[src/rtl/display_pkg.sv]
// Shared constants and types for the 7-segment display scan path.
// Latency: n/a (declarations only).
// Backpressure: n/a.
//
// Contents: digit count, scan FSM state type, select reset value, anodes-off value.
package display_pkg;

   localparam int NUM_DIGITS = 4;

   typedef enum logic {
      BLANK = 1'b0,
      SHOW  = 1'b1
   } scan_state_t;

   localparam logic [NUM_DIGITS-1:0] SEL_RESET = 4'b0001;
   localparam logic [NUM_DIGITS-1:0] AN_OFF    = 4'b1111;

endpackage

[src/rtl/digit_scan_ctrl_if.sv]
// Bundle of the digit scan controller's control inputs and display outputs.
// Latency: n/a (wires only).
// Backpressure: none; hold is a freeze request, not a handshake.
//
// Ports: hold, digit_en[3:0] (towards the scanner); sel[3:0], an[3:0], frame_tick (from it).
interface digit_scan_ctrl_if;
   import display_pkg::*;

   logic                  hold;
   logic [NUM_DIGITS-1:0] digit_en;
   logic [NUM_DIGITS-1:0] sel;
   logic [NUM_DIGITS-1:0] an;
   logic                  frame_tick;

   // master = the scanner itself
   modport master (
      input  hold,
      input  digit_en,
      output sel,
      output an,
      output frame_tick
   );

   // slave = whoever drives hold/digit_en and consumes sel/an/frame_tick
   modport slave (
      output hold,
      output digit_en,
      input  sel,
      input  an,
      input  frame_tick
   );

endinterface

[src/rtl/ring_counter4.sv]
// One-hot 4-bit ring counter, rotates left by one whenever en is high.
// Latency: q updates one clock after en; wrap is combinational from en and q.
// Backpressure: none; en low simply holds q.
//
// Ports: clk, reset (sync, active-high, q -> 0001), en, q[3:0], wrap (=en & q[3]).
module ring_counter4
   import display_pkg::*;
(
   input  logic                  clk,
   input  logic                  reset,
   input  logic                  en,
   output logic [NUM_DIGITS-1:0] q,
   output logic                  wrap
);

   always_ff @(posedge clk) begin
      if (reset) begin
         q <= SEL_RESET;
      end else if (en) begin
         q <= {q[NUM_DIGITS-2:0], q[NUM_DIGITS-1]};
      end
   end

   // high on the enabled step that takes 1000 back to 0001
   assign wrap = en & q[NUM_DIGITS-1];

endmodule

[src/rtl/digit_scan_ctrl.sv]
// Time-multiplexed 4-digit scan: BLANK gap then SHOW dwell per digit, one-hot sel, active-low anodes.
// Latency: all outputs registered; an follows the next-state so it lights on the first SHOW cycle.
// Backpressure: hold freezes phase, state and sel; digit_en still masks an while held.
//
// Ports: clk, reset (sync, active-high), dsp (digit_scan_ctrl_if.master: hold, digit_en, sel, an, frame_tick).
module digit_scan_ctrl
   import display_pkg::*;
#(
   parameter int DWELL_CYCLES = 100000,
   parameter int BLANK_CYCLES = 1000,
   parameter int CNT_W        = 17
) (
   input  logic               clk,
   input  logic               reset,
   digit_scan_ctrl_if.master  dsp
);

   localparam logic [CNT_W-1:0] DWELL_LAST = CNT_W'(DWELL_CYCLES - 1);
   localparam logic [CNT_W-1:0] BLANK_LAST = CNT_W'(BLANK_CYCLES - 1);

   scan_state_t           state, state_nxt;
   logic [CNT_W-1:0]      cnt, cnt_nxt;
   logic                  advance;
   logic [NUM_DIGITS-1:0] sel_q;
   logic                  wrap;
   logic [NUM_DIGITS-1:0] an_q, an_nxt;
   logic                  frame_tick_q;

   ring_counter4 u_ring (
      .clk   (clk),
      .reset (reset),
      .en    (advance),
      .q     (sel_q),
      .wrap  (wrap)
   );

   always_ff @(posedge clk) begin
      if (reset) begin
         state        <= BLANK;
         cnt          <= '0;
         an_q         <= AN_OFF;
         frame_tick_q <= 1'b0;
      end else begin
         state        <= state_nxt;
         cnt          <= cnt_nxt;
         an_q         <= an_nxt;
         // wrap is already gated by advance, which is low while held
         frame_tick_q <= wrap;
      end
   end

   always_comb begin
      state_nxt = state;
      cnt_nxt   = cnt;
      advance   = 1'b0;
      if (!dsp.hold) begin
         case (state)
            BLANK: begin
               if (cnt == BLANK_LAST) begin
                  cnt_nxt   = '0;
                  state_nxt = SHOW;
               end else begin
                  cnt_nxt = cnt + CNT_W'(1);
               end
            end
            SHOW: begin
               if (cnt == DWELL_LAST) begin
                  cnt_nxt   = '0;
                  state_nxt = BLANK;
                  advance   = 1'b1;
               end else begin
                  cnt_nxt = cnt + CNT_W'(1);
               end
            end
            default: begin
               cnt_nxt   = '0;
               state_nxt = BLANK;
            end
         endcase
      end
   end

   // sel only moves on SHOW->BLANK, so whenever the next state is SHOW the
   // current sel is also the next sel. Re-evaluating every cycle (held or not)
   // lets digit_en changes reach the anodes during hold.
   always_comb begin
      an_nxt = AN_OFF;
      if (state_nxt == SHOW) begin
         an_nxt = ~(sel_q & dsp.digit_en);
      end
   end

   assign dsp.sel        = sel_q;
   assign dsp.an         = an_q;
   assign dsp.frame_tick = frame_tick_q;

endmodule

[src/flat_wrapper.sv]
// flat-port wrapper written by rule: the top's interface ports become plain ports
module digit_scan_ctrl_flat import display_pkg::*;
#(
   parameter int DWELL_CYCLES = 100000,
   parameter int BLANK_CYCLES = 1000,
   parameter int CNT_W        = 17
)
  (clk, reset, dsp_hold, dsp_digit_en, dsp_sel, dsp_an, dsp_frame_tick);
  digit_scan_ctrl_if dsp_i ();
  input  logic clk;
  input  logic reset;
  input wire logic [$bits(dsp_i.hold)-1:0] dsp_hold;
  input wire logic [$bits(dsp_i.digit_en)-1:0] dsp_digit_en;
  output wire logic [$bits(dsp_i.sel)-1:0] dsp_sel;
  output wire logic [$bits(dsp_i.an)-1:0] dsp_an;
  output wire logic [$bits(dsp_i.frame_tick)-1:0] dsp_frame_tick;
  assign dsp_i.hold = dsp_hold;
  assign dsp_i.digit_en = dsp_digit_en;
  assign dsp_sel = dsp_i.sel;
  assign dsp_an = dsp_i.an;
  assign dsp_frame_tick = dsp_i.frame_tick;
  digit_scan_ctrl #(.DWELL_CYCLES(DWELL_CYCLES), .BLANK_CYCLES(BLANK_CYCLES), .CNT_W(CNT_W)) u_core (.clk(clk), .reset(reset), .dsp(dsp_i));
endmodule
[config.mk]
export PLATFORM = ihp-sg13g2
export DESIGN_NAME = digit_scan_ctrl_flat
export DESIGN_NICKNAME = d
export VERILOG_FILES = /design/src/rtl/display_pkg.sv /design/src/rtl/digit_scan_ctrl_if.sv /design/src/rtl/ring_counter4.sv /design/src/rtl/digit_scan_ctrl.sv /design/src/flat_wrapper.sv
export SDC_FILE = /design/constraint.sdc
export NUM_CORES = 1
export LEC_CHECK = 0
export BUFFER_PORTS_ARGS = -buffer_cell sg13g2_buf_2
export CORE_UTILIZATION = 45
export DETAILED_ROUTE_END_ITERATION = 10
export PLACE_DENSITY = 0.75
export SYNTH_ARGS = -nofsm -noshare
export SYNTH_HDL_FRONTEND = slang
export SYNTH_SLANG_ARGS = --single-unit
[constraint.sdc]
create_clock -name clk -period 2.9 [get_ports clk]
set_input_delay 0 -clock clk [delete_from_list [all_inputs] [get_ports clk]]
set_output_delay 0 -clock clk [all_outputs]
set_load 0.1 [all_outputs]
Yosys cells after proc, flatten, opt, wreduce, memory -nomap -nowiden
Index checks and enable logic that the tools add are counted.
{"block": "totals", "regBits": 27, "elab_cells": 24}
{"block": "classes", "n_addsub": 1, "eq_ne": 2, "n_mux": 10, "bitwise": 5, "n_reduce_logical": 1}
{"cell": "$mux 17", "n": 2}
{"cell": "$pmux 17 s2", "n": 1}
{"cell": "$add 17x1->17 const B", "n": 1}
{"cell": "$eq 17x10->1 const B", "n": 1}
{"cell": "$eq 17x17->1 const B", "n": 1}
{"cell": "$mux 1", "n": 6}
{"cell": "$and 4x4->4", "n": 1}
{"cell": "$not 4->4", "n": 1}
{"cell": "$not 1->1", "n": 2}
{"cell": "$pmux 1 s2", "n": 1}
{"cell": "$reduce_or 2->1", "n": 1}
{"cell": "$and 1x1->1", "n": 1}

Depth between registers and ports, before layout
Gate-level depths: netlist (run 1).
{"block": "logic_depth", "ltp_word": 6, "mapped_depth": 6}

Hierarchy
Synthesis (run 1) repeated with hierarchy kept, for this count alone.
{"block": "unflattened", "hier_cells": 126, "hier_area_um2": 2331.5}
{"module": "digit_scan_ctrl", "n_inst": 1, "cells_each": 109, "area_each_um2": 2021.2, "seq_area_each_um2": 1126.7}
{"module": "ring_counter4", "n_inst": 1, "cells_each": 17, "area_each_um2": 310.3, "seq_area_each_um2": 196.0}

Worst setup path before layout (run 1)
Ideal clock, no wire load.
{"block": "synth_timing", "kind": "register -> register", "startpoint": "register u_core.cnt[11]", "endpoint": "register u_core.u_ring.q[0]", "arrival_ns": 1.012, "required_time_ns": 2.771, "slack_ns": 1.758, "path_stages_with_launch": 7, "path_buffers": 1, "period_less_slack_ns": 1.142, "path_cell_list": "dfrbpq_1 > nor4_1 > nand3_1 > nor4_2 > buf_8 > nand2b_1 > nand3_1"}
{"block": "synth_via", "elab_chain_cells": 4}
{"element": "start: declaration", "line": "digit_scan_ctrl.sv:22", "source": "logic [CNT_W-1:0] cnt, cnt_nxt;"}
{"element": "start signal: assignment", "line": "digit_scan_ctrl.sv:45", "source": "cnt <= cnt_nxt;"}
{"element": "$eq 17x17->1", "line": "digit_scan_ctrl.sv:67", "source": "if (cnt == DWELL_LAST) begin"}
{"element": "$mux 1", "line": "digit_scan_ctrl.sv:67"}
{"element": "$mux 1", "line": "digit_scan_ctrl.sv:57", "source": "case (state)"}
{"element": "$mux 1", "line": "digit_scan_ctrl.sv:56", "source": "if (!dsp.hold) begin"}
{"element": "end signal: assignment", "line": "ring_counter4.sv:20", "source": "q <= {q[NUM_DIGITS-2:0], q[NUM_DIGITS-1]};"}
{"element": "end: declaration", "line": "ring_counter4.sv:12", "source": "output logic [NUM_DIGITS-1:0] q,"}
Every way passes these cells.
A chain may end at the register's enable or synchronous reset.

Worst setup path in the final report (run 1)
{"block": "layout_timing", "startpoint": "register u_core.cnt[11]", "endpoint": "register u_core.u_ring.q[1]"}
Same word-level chain as after synthesis.

==> flow_metrics.tcl, run 1 <==
set metrics [dict create \
    relSlewSlack_pct 86.63 \
    end_kind "flop" \
    synth_top_area_share_pct 57.63 \
    h-tree-depth 2 \
    ant_nets 0 \
    slowest_stage "nor4_2" \
    period_share_pct 49.16 \
    cts_tree "built" \
    setup_viol 0 \
    p_switching_mw 0.08652 \
    antenna_found_initial 0 \
    finalMaxSlewViolations 0 \
    vias 910 \
    clock-sinks 27 \
    synthCells 122 \
    crit_chain "nor4_1 > nand3_1 > nor4_2 > buf_1 > nand2_1 > a21oi_1" \
    p_leak_nw 140.0 \
    synthSimpleGateAreaFrac_pct 28.30 \
    yosysUniqueCellTypes 24 \
    final_cell_mix "dfrbpq_1, tiehi, nor2_1, buf_2, xor2_1" \
    cp_data_required_time_ns 2.96 \
    p_int_mw 0.5677 \
    synth-xor-area-share_pct 10.12 \
    drv_fanout 0 \
    wl_per_cell_um 19.09 \
    tns_ns 0 \
    critPathArrivalTime_ns 1.49 \
    cp-start-kind "flop" \
    p_total_mw 0.6544 \
    share_seq_of_total_power_pct 75.7 \
    cp.depth 6 \
    gp_congestion 0.4355 \
    irDropWorstVdd_v 0.002133 \
    synth_warnings 1 \
    cts_buffers 5 \
    num_rows 18 \
    p_per_area_mw_per_mm2 236.8 \
    crit_family "simple AND/OR/NAND/NOR gates" \
    status "completed" \
    diodes 0 \
    synth_compound_area_share_pct 1.581 \
    first_pass_iters 4 \
    die_h_um 106.4 \
    period_needed_ns 1.426 \
    top_usage_layer "Metal2" \
    slowest_delay_ns 0.25 \
    start_util_pct 47.48 \
    dieArea_mm2 0.01132 \
    drc_errors 0 \
    setup.worst_path.class "flop to flop" \
    final_area_mm2 0.002763 \
    synth_top_cell_by_area "dfrbpq_1" \
    max_freq_mhz 701.4 \
    switching_share_pct 13.22 \
    taps 0 \
    placed_cells 163 \
    syn_area_per_cell_um2 18.81 \
    grt_overflow 0 \
    grt_use_metal3_pct 6.566 \
    clk_path_buf_depth 2 \
    use_metal2_pct 12.07 \
    tightest_slew_ns 0.3352 \
    ys_ff_latch 27 \
    worst-path-buf-inv 1 \
    grt_max_degree 9 \
    synth_comb_area_leader "simple AND/OR/NAND/NOR gates" \
    hold_viol_final 0 \
    portBuffers 15 \
    worst_r2r_path_depth 6 \
    chipWidth_um 106.4 \
    synth_area_leaders "dfrbpq_1, xor2_1, nand4_1" \
    min_path_cells 3 \
    clk_transition_reported_paths_ns 0.05 \
    ctsResizeCount 0 \
    clk_latency_ns 0.19 \
    grt_pass1_wl_um 5472 \
    synthFlopType "dfrbpq_1" \
    hp-class "input port to flop" \
    fin_skew_ns 0.002321 \
    cp_max_fo 8 \
    io-pin-count 16 \
    use_metal4_pct 0 \
    core_mm2 0.004834 \
    combPwrFrac_pct 2.9 \
    yosysSeqAreaShare_pct 57.63 \
    via_per_inst 5.230 \
    layout-drive-gt1-share_pct 13.22 \
    synth_area_mm2 0.002295 \
    fin_nets 182 \
    rsz0062_at_grt "no" \
    grt_usage_pct 4.490 \
    power_frac_clock_pct 21.4 \
    dpl_cell_area_mm2 0.002604 \
    muxShareOfSynthArea_pct 0 \
    dp_hpwl_um 2518 \
    area_growth_pct 20.40 \
    drt-total-wl_um 3322 \
    grt_pass1_vias 964 \
    stdcell_count 174 \
    max-cap-violations 0 \
    drt_iter0_drc 43 \
    cts_root_buffer "buf_4" \
]
==> power groups by stage <==
| stage | Clock (mW) | Combinational, mW | Sequential (mW) |
|---|---|---|---|
| after floorplan | 0 | 0.00942 | 0.502 |
| after global placement | 0 | 0.0138 | 0.502 |
| after detailed placement | 0 | 0.0139 | 0.502 |
| after CTS | 0.148 | 0.0181 | 0.495 |
| after global routing | 0.160 | 0.0209 | 0.495 |
| final | 0.140 | 0.0189 | 0.496 |
==> final cells by class <==
cell class                      count  area, µm²
Timing Repair Buffer               22      232.2
Tie cell                           27      196.0
Sequential cell                    27       1323
Fill cell                         262       2070
Clock buffer                        5      72.58
Inverter                            3      16.33
Multi-Input combinational cell     89      918.1
Clock inverter                      1      5.443
==> cell families (layout without fill, tap and decap cells) <==
| kind of cell | count (synthesis) | in the layout |
|---|---|---|
| AO/OA/AOI/OAI | 4 | 4 |
| flip-flops | 27 | 27 |
| AND/OR/NAND/NOR | 69 | 69 |
| XOR/XNOR | 16 | 16 |
| other | 1 | 27 |
| buffers and inverters | 5 | 31 |
==> through the flow <==
stage / utilization, % / hold slack [ns] / worst slack (ns)
global placement: 53.87 / 0.1565 / 1.575
floorplan: - / 0.05872 / 1.758
global route: 57.17 / 0.02924 / 1.319
CTS: 57.17 / 0.02778 / 1.477
detailed placement: 53.87 / 0.1619 / 1.509
finish: 57.17 / 0.04205 / 1.474
==> sequential cells by signal (all words and copies together), names as in the netlist <==
name	count
u_core.dsp.an	4
u_core.cnt	17
u_core.dsp.frame_tick	1
u_core.u_ring.q	4
u_core.state	1
==> worst min-delay path, delay by kind of cell <==
family                 cells  cell delay [ns]
buffers and inverters      1             0.07
and+or+nand+nor            2             0.14
==> metal layers <==
| layer | routed length, µm | vias to the layer above |
|---|---|---|
| Metal4 | 97 | 0 |
| Metal2 | 1926 | 374 |
| Metal5 | 0 | - |
| Metal1 | - | 522 |
| Metal3 | 1298 | 14 |
==> repair_timing <==
| item | CTS | global route |
|---|---|---|
| hold endpoints to repair | 8 | 0 |
| setup buffers | 0 | 0 |
| hold buffers | 5 | 0 |
==> path summary, 6_finish.rpt <==
kind                                      to  slack [ns]                            start
max          u_core.u_ring.q[1]$_SDFFE_PP0P_        1.47      u_core.cnt[11]$_SDFFE_PP0N_
min               u_core.cnt[0]$_SDFFE_PP0N_        0.04                         dsp_hold
max reg2reg  u_core.u_ring.q[1]$_SDFFE_PP0P_        1.47      u_core.cnt[11]$_SDFFE_PP0N_
min reg2reg      u_core.dsp.an[0]$_SDFF_PP1_        0.32  u_core.u_ring.q[0]$_SDFFE_PP1P_
==> Yosys cell counts, drive strengths merged, types with 3 or more instances <==
cell type,instances
nor2b,3
nor2,15
nand4,10
xnor2,5
inv,3
nor3,7
xor2,11
nand2b,5
dfrbpq,27
a21oi,3
nor4,5
nand2,10
nand3,7
No activity file was read; power rests on OpenSTA's default activity.
==> run 2, diff against run 1 <==
==> constraint.sdc (replaced) <==
create_clock -name clk -period 1.43 [get_ports clk]
set_input_delay 0 -clock clk [delete_from_list [all_inputs] [get_ports clk]]
set_output_delay 0 -clock clk [all_outputs]
set_load 0.1 [all_outputs]
==> run 2 against run 1 <==
Net effect:
- flip-flop and latch count is the same
- global-route usage grew 0.18 points
- clock power grew 100%
- setup slack lost 1.4 ns
- core utilization grew 0.75 points
- first-iteration DRC count grew 65%
- via count grew 5.5%
- final cell count grew 1.7%
- hold slack lost 0.0010 ns
- maximum frequency grew 8.1%
- critical path type unchanged
==> flow_metrics.tcl, run 2 (synthesis results as in run 1) <==
set metrics [dict create \
    status "completed" \
    io-pin-count 16 \
    gp_congestion 0.4355 \
    die_h_um 106.4 \
    regMostFlops "u_core.cnt" \
    taps 0 \
    drc_errors 0 \
    antenna_found_initial 0 \
    tns_ns 0 \
    setup.worst_path.class "flop to flop" \
    wl_metal2_um 2137 \
    via_per_inst 5.424 \
    clk_path_buf_depth 2 \
    clk_transition_reported_paths_ns 0.05 \
    clock-sinks 27 \
    start_util_pct 47.48 \
    layout-drive-gt1-share_pct 14.69 \
    dp_hpwl_um 2780 \
    p_per_area_mw_per_mm2 473.2 \
    drt_iter0_drc 71 \
    hp-class "input port to flop" \
    drv_fanout 0 \
    cts_tree "built" \
    fillers 268 \
    critPathArrivalTime_ns 1.38 \
    cp_data_required_time_ns 1.50 \
    max-cap-violations 0 \
    finalMaxSlewViolations 0 \
    grt_overflow 0 \
    cts_buffers 5 \
    tightest_slew_ns 0.3323 \
    grt_usage_pct 4.668 \
    relSlewSlack_pct 86.75 \
    max_freq_mhz 758.4 \
    drt-total-wl_um 3543 \
    grt_max_degree 9 \
    core_mm2 0.004834 \
    hold_viol_final 0 \
    vias 960 \
    final_cell_mix "dfrbpq_1, tiehi, buf_2" \
    portBuffers 15 \
    ant_nets 0 \
    period_share_pct 92.21 \
    dr_wl_metal3_um 1342 \
    diodes 0 \
    dieArea_mm2 0.01132 \
    fin_skew_ns 0.004732 \
    p_leak_nw 137.1 \
    num_rows 18 \
    fin_util_pct 57.92 \
    setup_viol 0 \
    cp-start-kind "flop" \
    grt_pass1_wl_um 5796 \
    end_kind "flop" \
    wl_per_cell_um 20.02 \
    irDropWorstVdd_v 0.003905 \
    largest_reg_flops 17 \
    period_needed_ns 1.319 \
    chipWidth_um 106.4 \
    clk_latency_ns 0.19 \
    area_growth_pct 21.98 \
    grt_pass1_vias 935 \
    fin_nets 185 \
    p_total_mw 1.325 \
    h-tree-depth 2 \
    cts_root_buffer "buf_4" \
    cp_max_fo 7 \
    first_pass_iters 4 \
    metal4_length_um 50 \
]
==> run 2: changes by cell type in the layout (fill, tap and decap cells not counted) <==
cell and change:
buf_1 +1, buf_2 +2, nor4_1 -1, nor4_2 +1
==> run 2: path summary, 6_finish.rpt <==
| kind | slack (ns) | cells after the start | start | to |
|---|---|---|---|---|
| worst max-delay path | 0.11 | 5 | u_core.cnt[1]$_SDFFE_PP0N_ | u_core.cnt[13]$_SDFFE_PP0N_ |
| worst min-delay path | 0.04 | 3 | dsp_hold | u_core.cnt[0]$_SDFFE_PP0N_ |
| worst max register to register | 0.11 | 5 | u_core.cnt[1]$_SDFFE_PP0N_ | u_core.cnt[13]$_SDFFE_PP0N_ |
| worst min register to register | 0.31 | 1 | u_core.u_ring.q[2]$_SDFFE_PP0P_ | u_core.dsp.an[2]$_SDFF_PP1_ |
==> run 2: repair_timing <==
item / 4_1_cts / 5_1_grt
hold buffers: 5 / 0
setup buffers: 0 / 1
endpoints found under the setup margin: 0 / 5
gates resized for setup: 0 / 2
hold endpoints to repair: 8 / 0
==> run 2: critical path, cell delays in order, from the launching register on <==
cell	delay, ns
dfrbpq_1	0.21
nand3b_1	0.20
nor4_2	0.35
nand4_1	0.23
xor2_1	0.14
nor2_1	0.06
==> run 2: cell type report <==
| type | instances | area, µm² | share of cell area (%) |
|---|---|---|---|
| tie | 27 | 196.0 | 6.999 |
| sequential | 27 | 1323 | 47.25 |
| clock inverter | 1 | 5.443 | 0.1944 |
| inverter | 3 | 16.33 | 0.5833 |
| timing repair buffer | 25 | 257.6 | 9.203 |
| multi-input combinational | 89 | 929.0 | 33.18 |
| clock buffer | 5 | 72.58 | 2.592 |
==> run 2: metal layers <==
metal	track usage (%)	share of wire (%)	vias to the layer above
Metal1	-	-	529
Metal3	6.435	38	18
Metal4	0	1.4	2
Metal2	13.07	60	411
Metal5	0	0.34	-
==> run 2: stage by stage <==
step / worst slack, ns / hold WS (ns) / instances / instance area (µm²)
finish: 0.1115 / 0.04101 / 177 / 2800
global route: -0.001550 / 0.04192 / 177 / 2800
CTS: 0.03781 / 0.03735 / 176 / 2778
detailed placement: 0.05722 / 0.1595 / 165 / 2618
global placement: 0.1768 / 0.1566 / 165 / 2618
floorplan: 0.2884 / 0.05872 / 148 / 2484
==> run 2: power by group <==
group,internal (mW),switching [mW]
Clock,0.131,0.150
Sequential,1.00,0.00222
Combinational,0.0173,0.0211
Total,1.15,0.173
==> run 3, diff against run 2 <==
==> constraint.sdc (replaced) <==
create_clock -name clk -period 1.43 [get_ports clk]
set_input_delay 0.2145 -clock clk [delete_from_list [all_inputs] [get_ports clk]]
set_output_delay 0.2145 -clock clk [all_outputs]
set_load 0.1 [all_outputs]
==> run 3 against run 2 <==
Net effect:
- first-iteration DRC count grew 51%
- clock skew grew 0.0016 ns
- setup slack better by 0.024 ns
- clock power rose by 1%
- via count is 0.83% lower
- highest routed layer unchanged
- sequential power about the same
- combinational power fell by 20%
- largest power group unchanged
==> flow_metrics.tcl, run 3 (synthesis results as in run 1) <==
set metrics [dict create \
    status "completed" \
    taps 0 \
    grt_usage_pct 4.818 \
    cp-start-kind "flop" \
    worstReg2RegStart "u_core.cnt[5]$_SDFFE_PP0N_" \
    fillers 265 \
    antenna_found_initial 0 \
    start_util_pct 47.48 \
    p_per_area_mw_per_mm2 482.4 \
    reg2reg_setup_slack_ns 0.14 \
    max_freq_mhz 772.4 \
    end_kind "flop" \
    critPathArrivalTime_ns 1.38 \
    cp_max_fo 7 \
    wl_metal2_um 2134 \
    min_path_cells 2 \
    cts_root_buffer "buf_4" \
    ant_nets 0 \
    fin_nets 183 \
    setup.worst_path.class "flop to flop" \
    grt_pass1_wl_um 5839 \
    diodes 0 \
    tns_ns 0 \
    rsz0062_at_grt "no" \
    crit_start "u_core.cnt[5]$_SDFFE_PP0N_" \
    hold_end "u_core.dsp.an[2]$_SDFF_PP1_" \
    hp-class "input port to flop" \
    grt_max_degree 9 \
    dieArea_mm2 0.01132 \
    metal4_length_um 90 \
    gp_congestion 0.4355 \
    largest_reg_flops 17 \
    r2r-end "u_core.cnt[16]$_SDFFE_PP0N_" \
    drt_iter0_drc 107 \
    drv_fanout 0 \
    cp_data_required_time_ns 1.51 \
    fin_skew_ns 0.006318 \
    cts_buffers 5 \
    max-cap-violations 0 \
    tightest_slew_ns 0.3260 \
    p_leak_nw 140.1 \
    core_mm2 0.004834 \
    setup_ws_ns 0.1354 \
    vias 952 \
    clk_path_buf_depth 2 \
    drt-total-wl_um 3492 \
    relSlewSlack_pct 87.00 \
    period_needed_ns 1.295 \
    clk_latency_ns 0.20 \
    dp_hpwl_um 2734 \
    die_h_um 106.4 \
    grt_pass1_vias 985 \
    hold_start "dsp_digit_en[2]" \
    clock-sinks 27 \
    finalMaxSlewViolations 0 \
    io-pin-count 16 \
    via_per_inst 5.440 \
    worst_r2r_path_depth 5 \
    portBuffers 15 \
    chipWidth_um 106.4 \
    dr_wl_metal3_um 1265 \
    drc_errors 0 \
    holdWs_ns 0.1729 \
    hold_viol_final 0 \
    regMostFlops "u_core.cnt" \
    setup_viol 0 \
    final_cell_mix "dfrbpq_1, tiehi, buf_2" \
    grt_overflow 0 \
    cts_tree "built" \
    area_growth_pct 19.29 \
    h-tree-depth 2 \
    layout-drive-gt1-share_pct 14.29 \
    first_pass_iters 4 \
    num_rows 18 \
    pre_cts_slack_ns 0.09875 \
    irDropWorstVdd_v 0.001978 \
    clk_transition_reported_paths_ns 0.05 \
    period_share_pct 90.53 \
    wl_per_cell_um 19.95 \
]
[run 3: cell types whose count changed in the layout (fill, tap and decap cells not counted), sizes merged]
cell | previous run | this run
buf | 25 | 28
dlygate4sd3 | 5 | 0
[run 3: repair_timing]
action,in CTS,in global routing
resized for setup,0,1
setup buffers,0,3
hold buffers,0,0
endpoints found under the setup margin,0,4
hold endpoints to repair,0,0
[run 3: worst max-delay path by stage]
| stage | to | slack (ns) | cells past startpoint |
|---|---|---|---|
| finish | u_core.cnt[16]$_SDFFE_PP0N_ | 0.14 | 5 |
| global route | u_core.cnt[12]$_SDFFE_PP0N_ | 0.006 | 5 |
| CTS | u_core.u_ring.q[3]$_SDFFE_PP0P_ | 0.07 | 6 |
| detailed placement | u_core.u_ring.q[3]$_SDFFE_PP0P_ | 0.1 | 6 |
| global placement | u_core.cnt[16]$_SDFFE_PP0N_ | 0.16 | 6 |
| floorplan | u_core.u_ring.q[0]$_SDFFE_PP1P_ | 0.29 | 6 |
[run 3: power breakdown]
group | switching, mW | internal [mW] | total, mW
registers | 0.00235 | 1.00 | 1.01
logic | 0.0206 | 0.0100 | 0.0307
clock network | 0.153 | 0.131 | 0.285
[run 3: critical path: stages, from the launching register on]
cell	delay (ns)
dfrbpq_1	0.24
nand4_1	0.22
nor4_2	0.33
nand4_1	0.21
xor2_1	0.13
nor2_1	0.05
[run 3: area by class of cell]
type / instances / area [µm²] / area share, %
Timing Repair Buffer: 23 / 196.0 / 7.157
Sequential cell: 27 / 1323 / 48.31
Clock inverter: 1 / 5.443 / 0.1988
Clock buffer: 5 / 72.58 / 2.651
Multi-Input combinational cell: 89 / 929.0 / 33.93
Tie cell: 27 / 196.0 / 7.157
Inverter: 3 / 16.33 / 0.5964
[run 3: per-layer routing]
metal   share of wire, %  GRT usage (%)
Metal4               2.6              0
Metal3                36          6.566
Metal2                61          13.59
Metal5             0.029              0
[run 3: stage by stage]
stage / std cells / area, µm² / utilization [%] / total power [mW]
floorplan: 148 / 2484 / - / 1.037
finish: 175 / 2738 / 56.64 / 1.321
CTS: 172 / 2703 / 55.93 / 1.331
global route: 175 / 2738 / 56.64 / 1.365
global placement: 166 / 2625 / 54.32 / 1.046
detailed placement: 166 / 2625 / 54.32 / 1.048
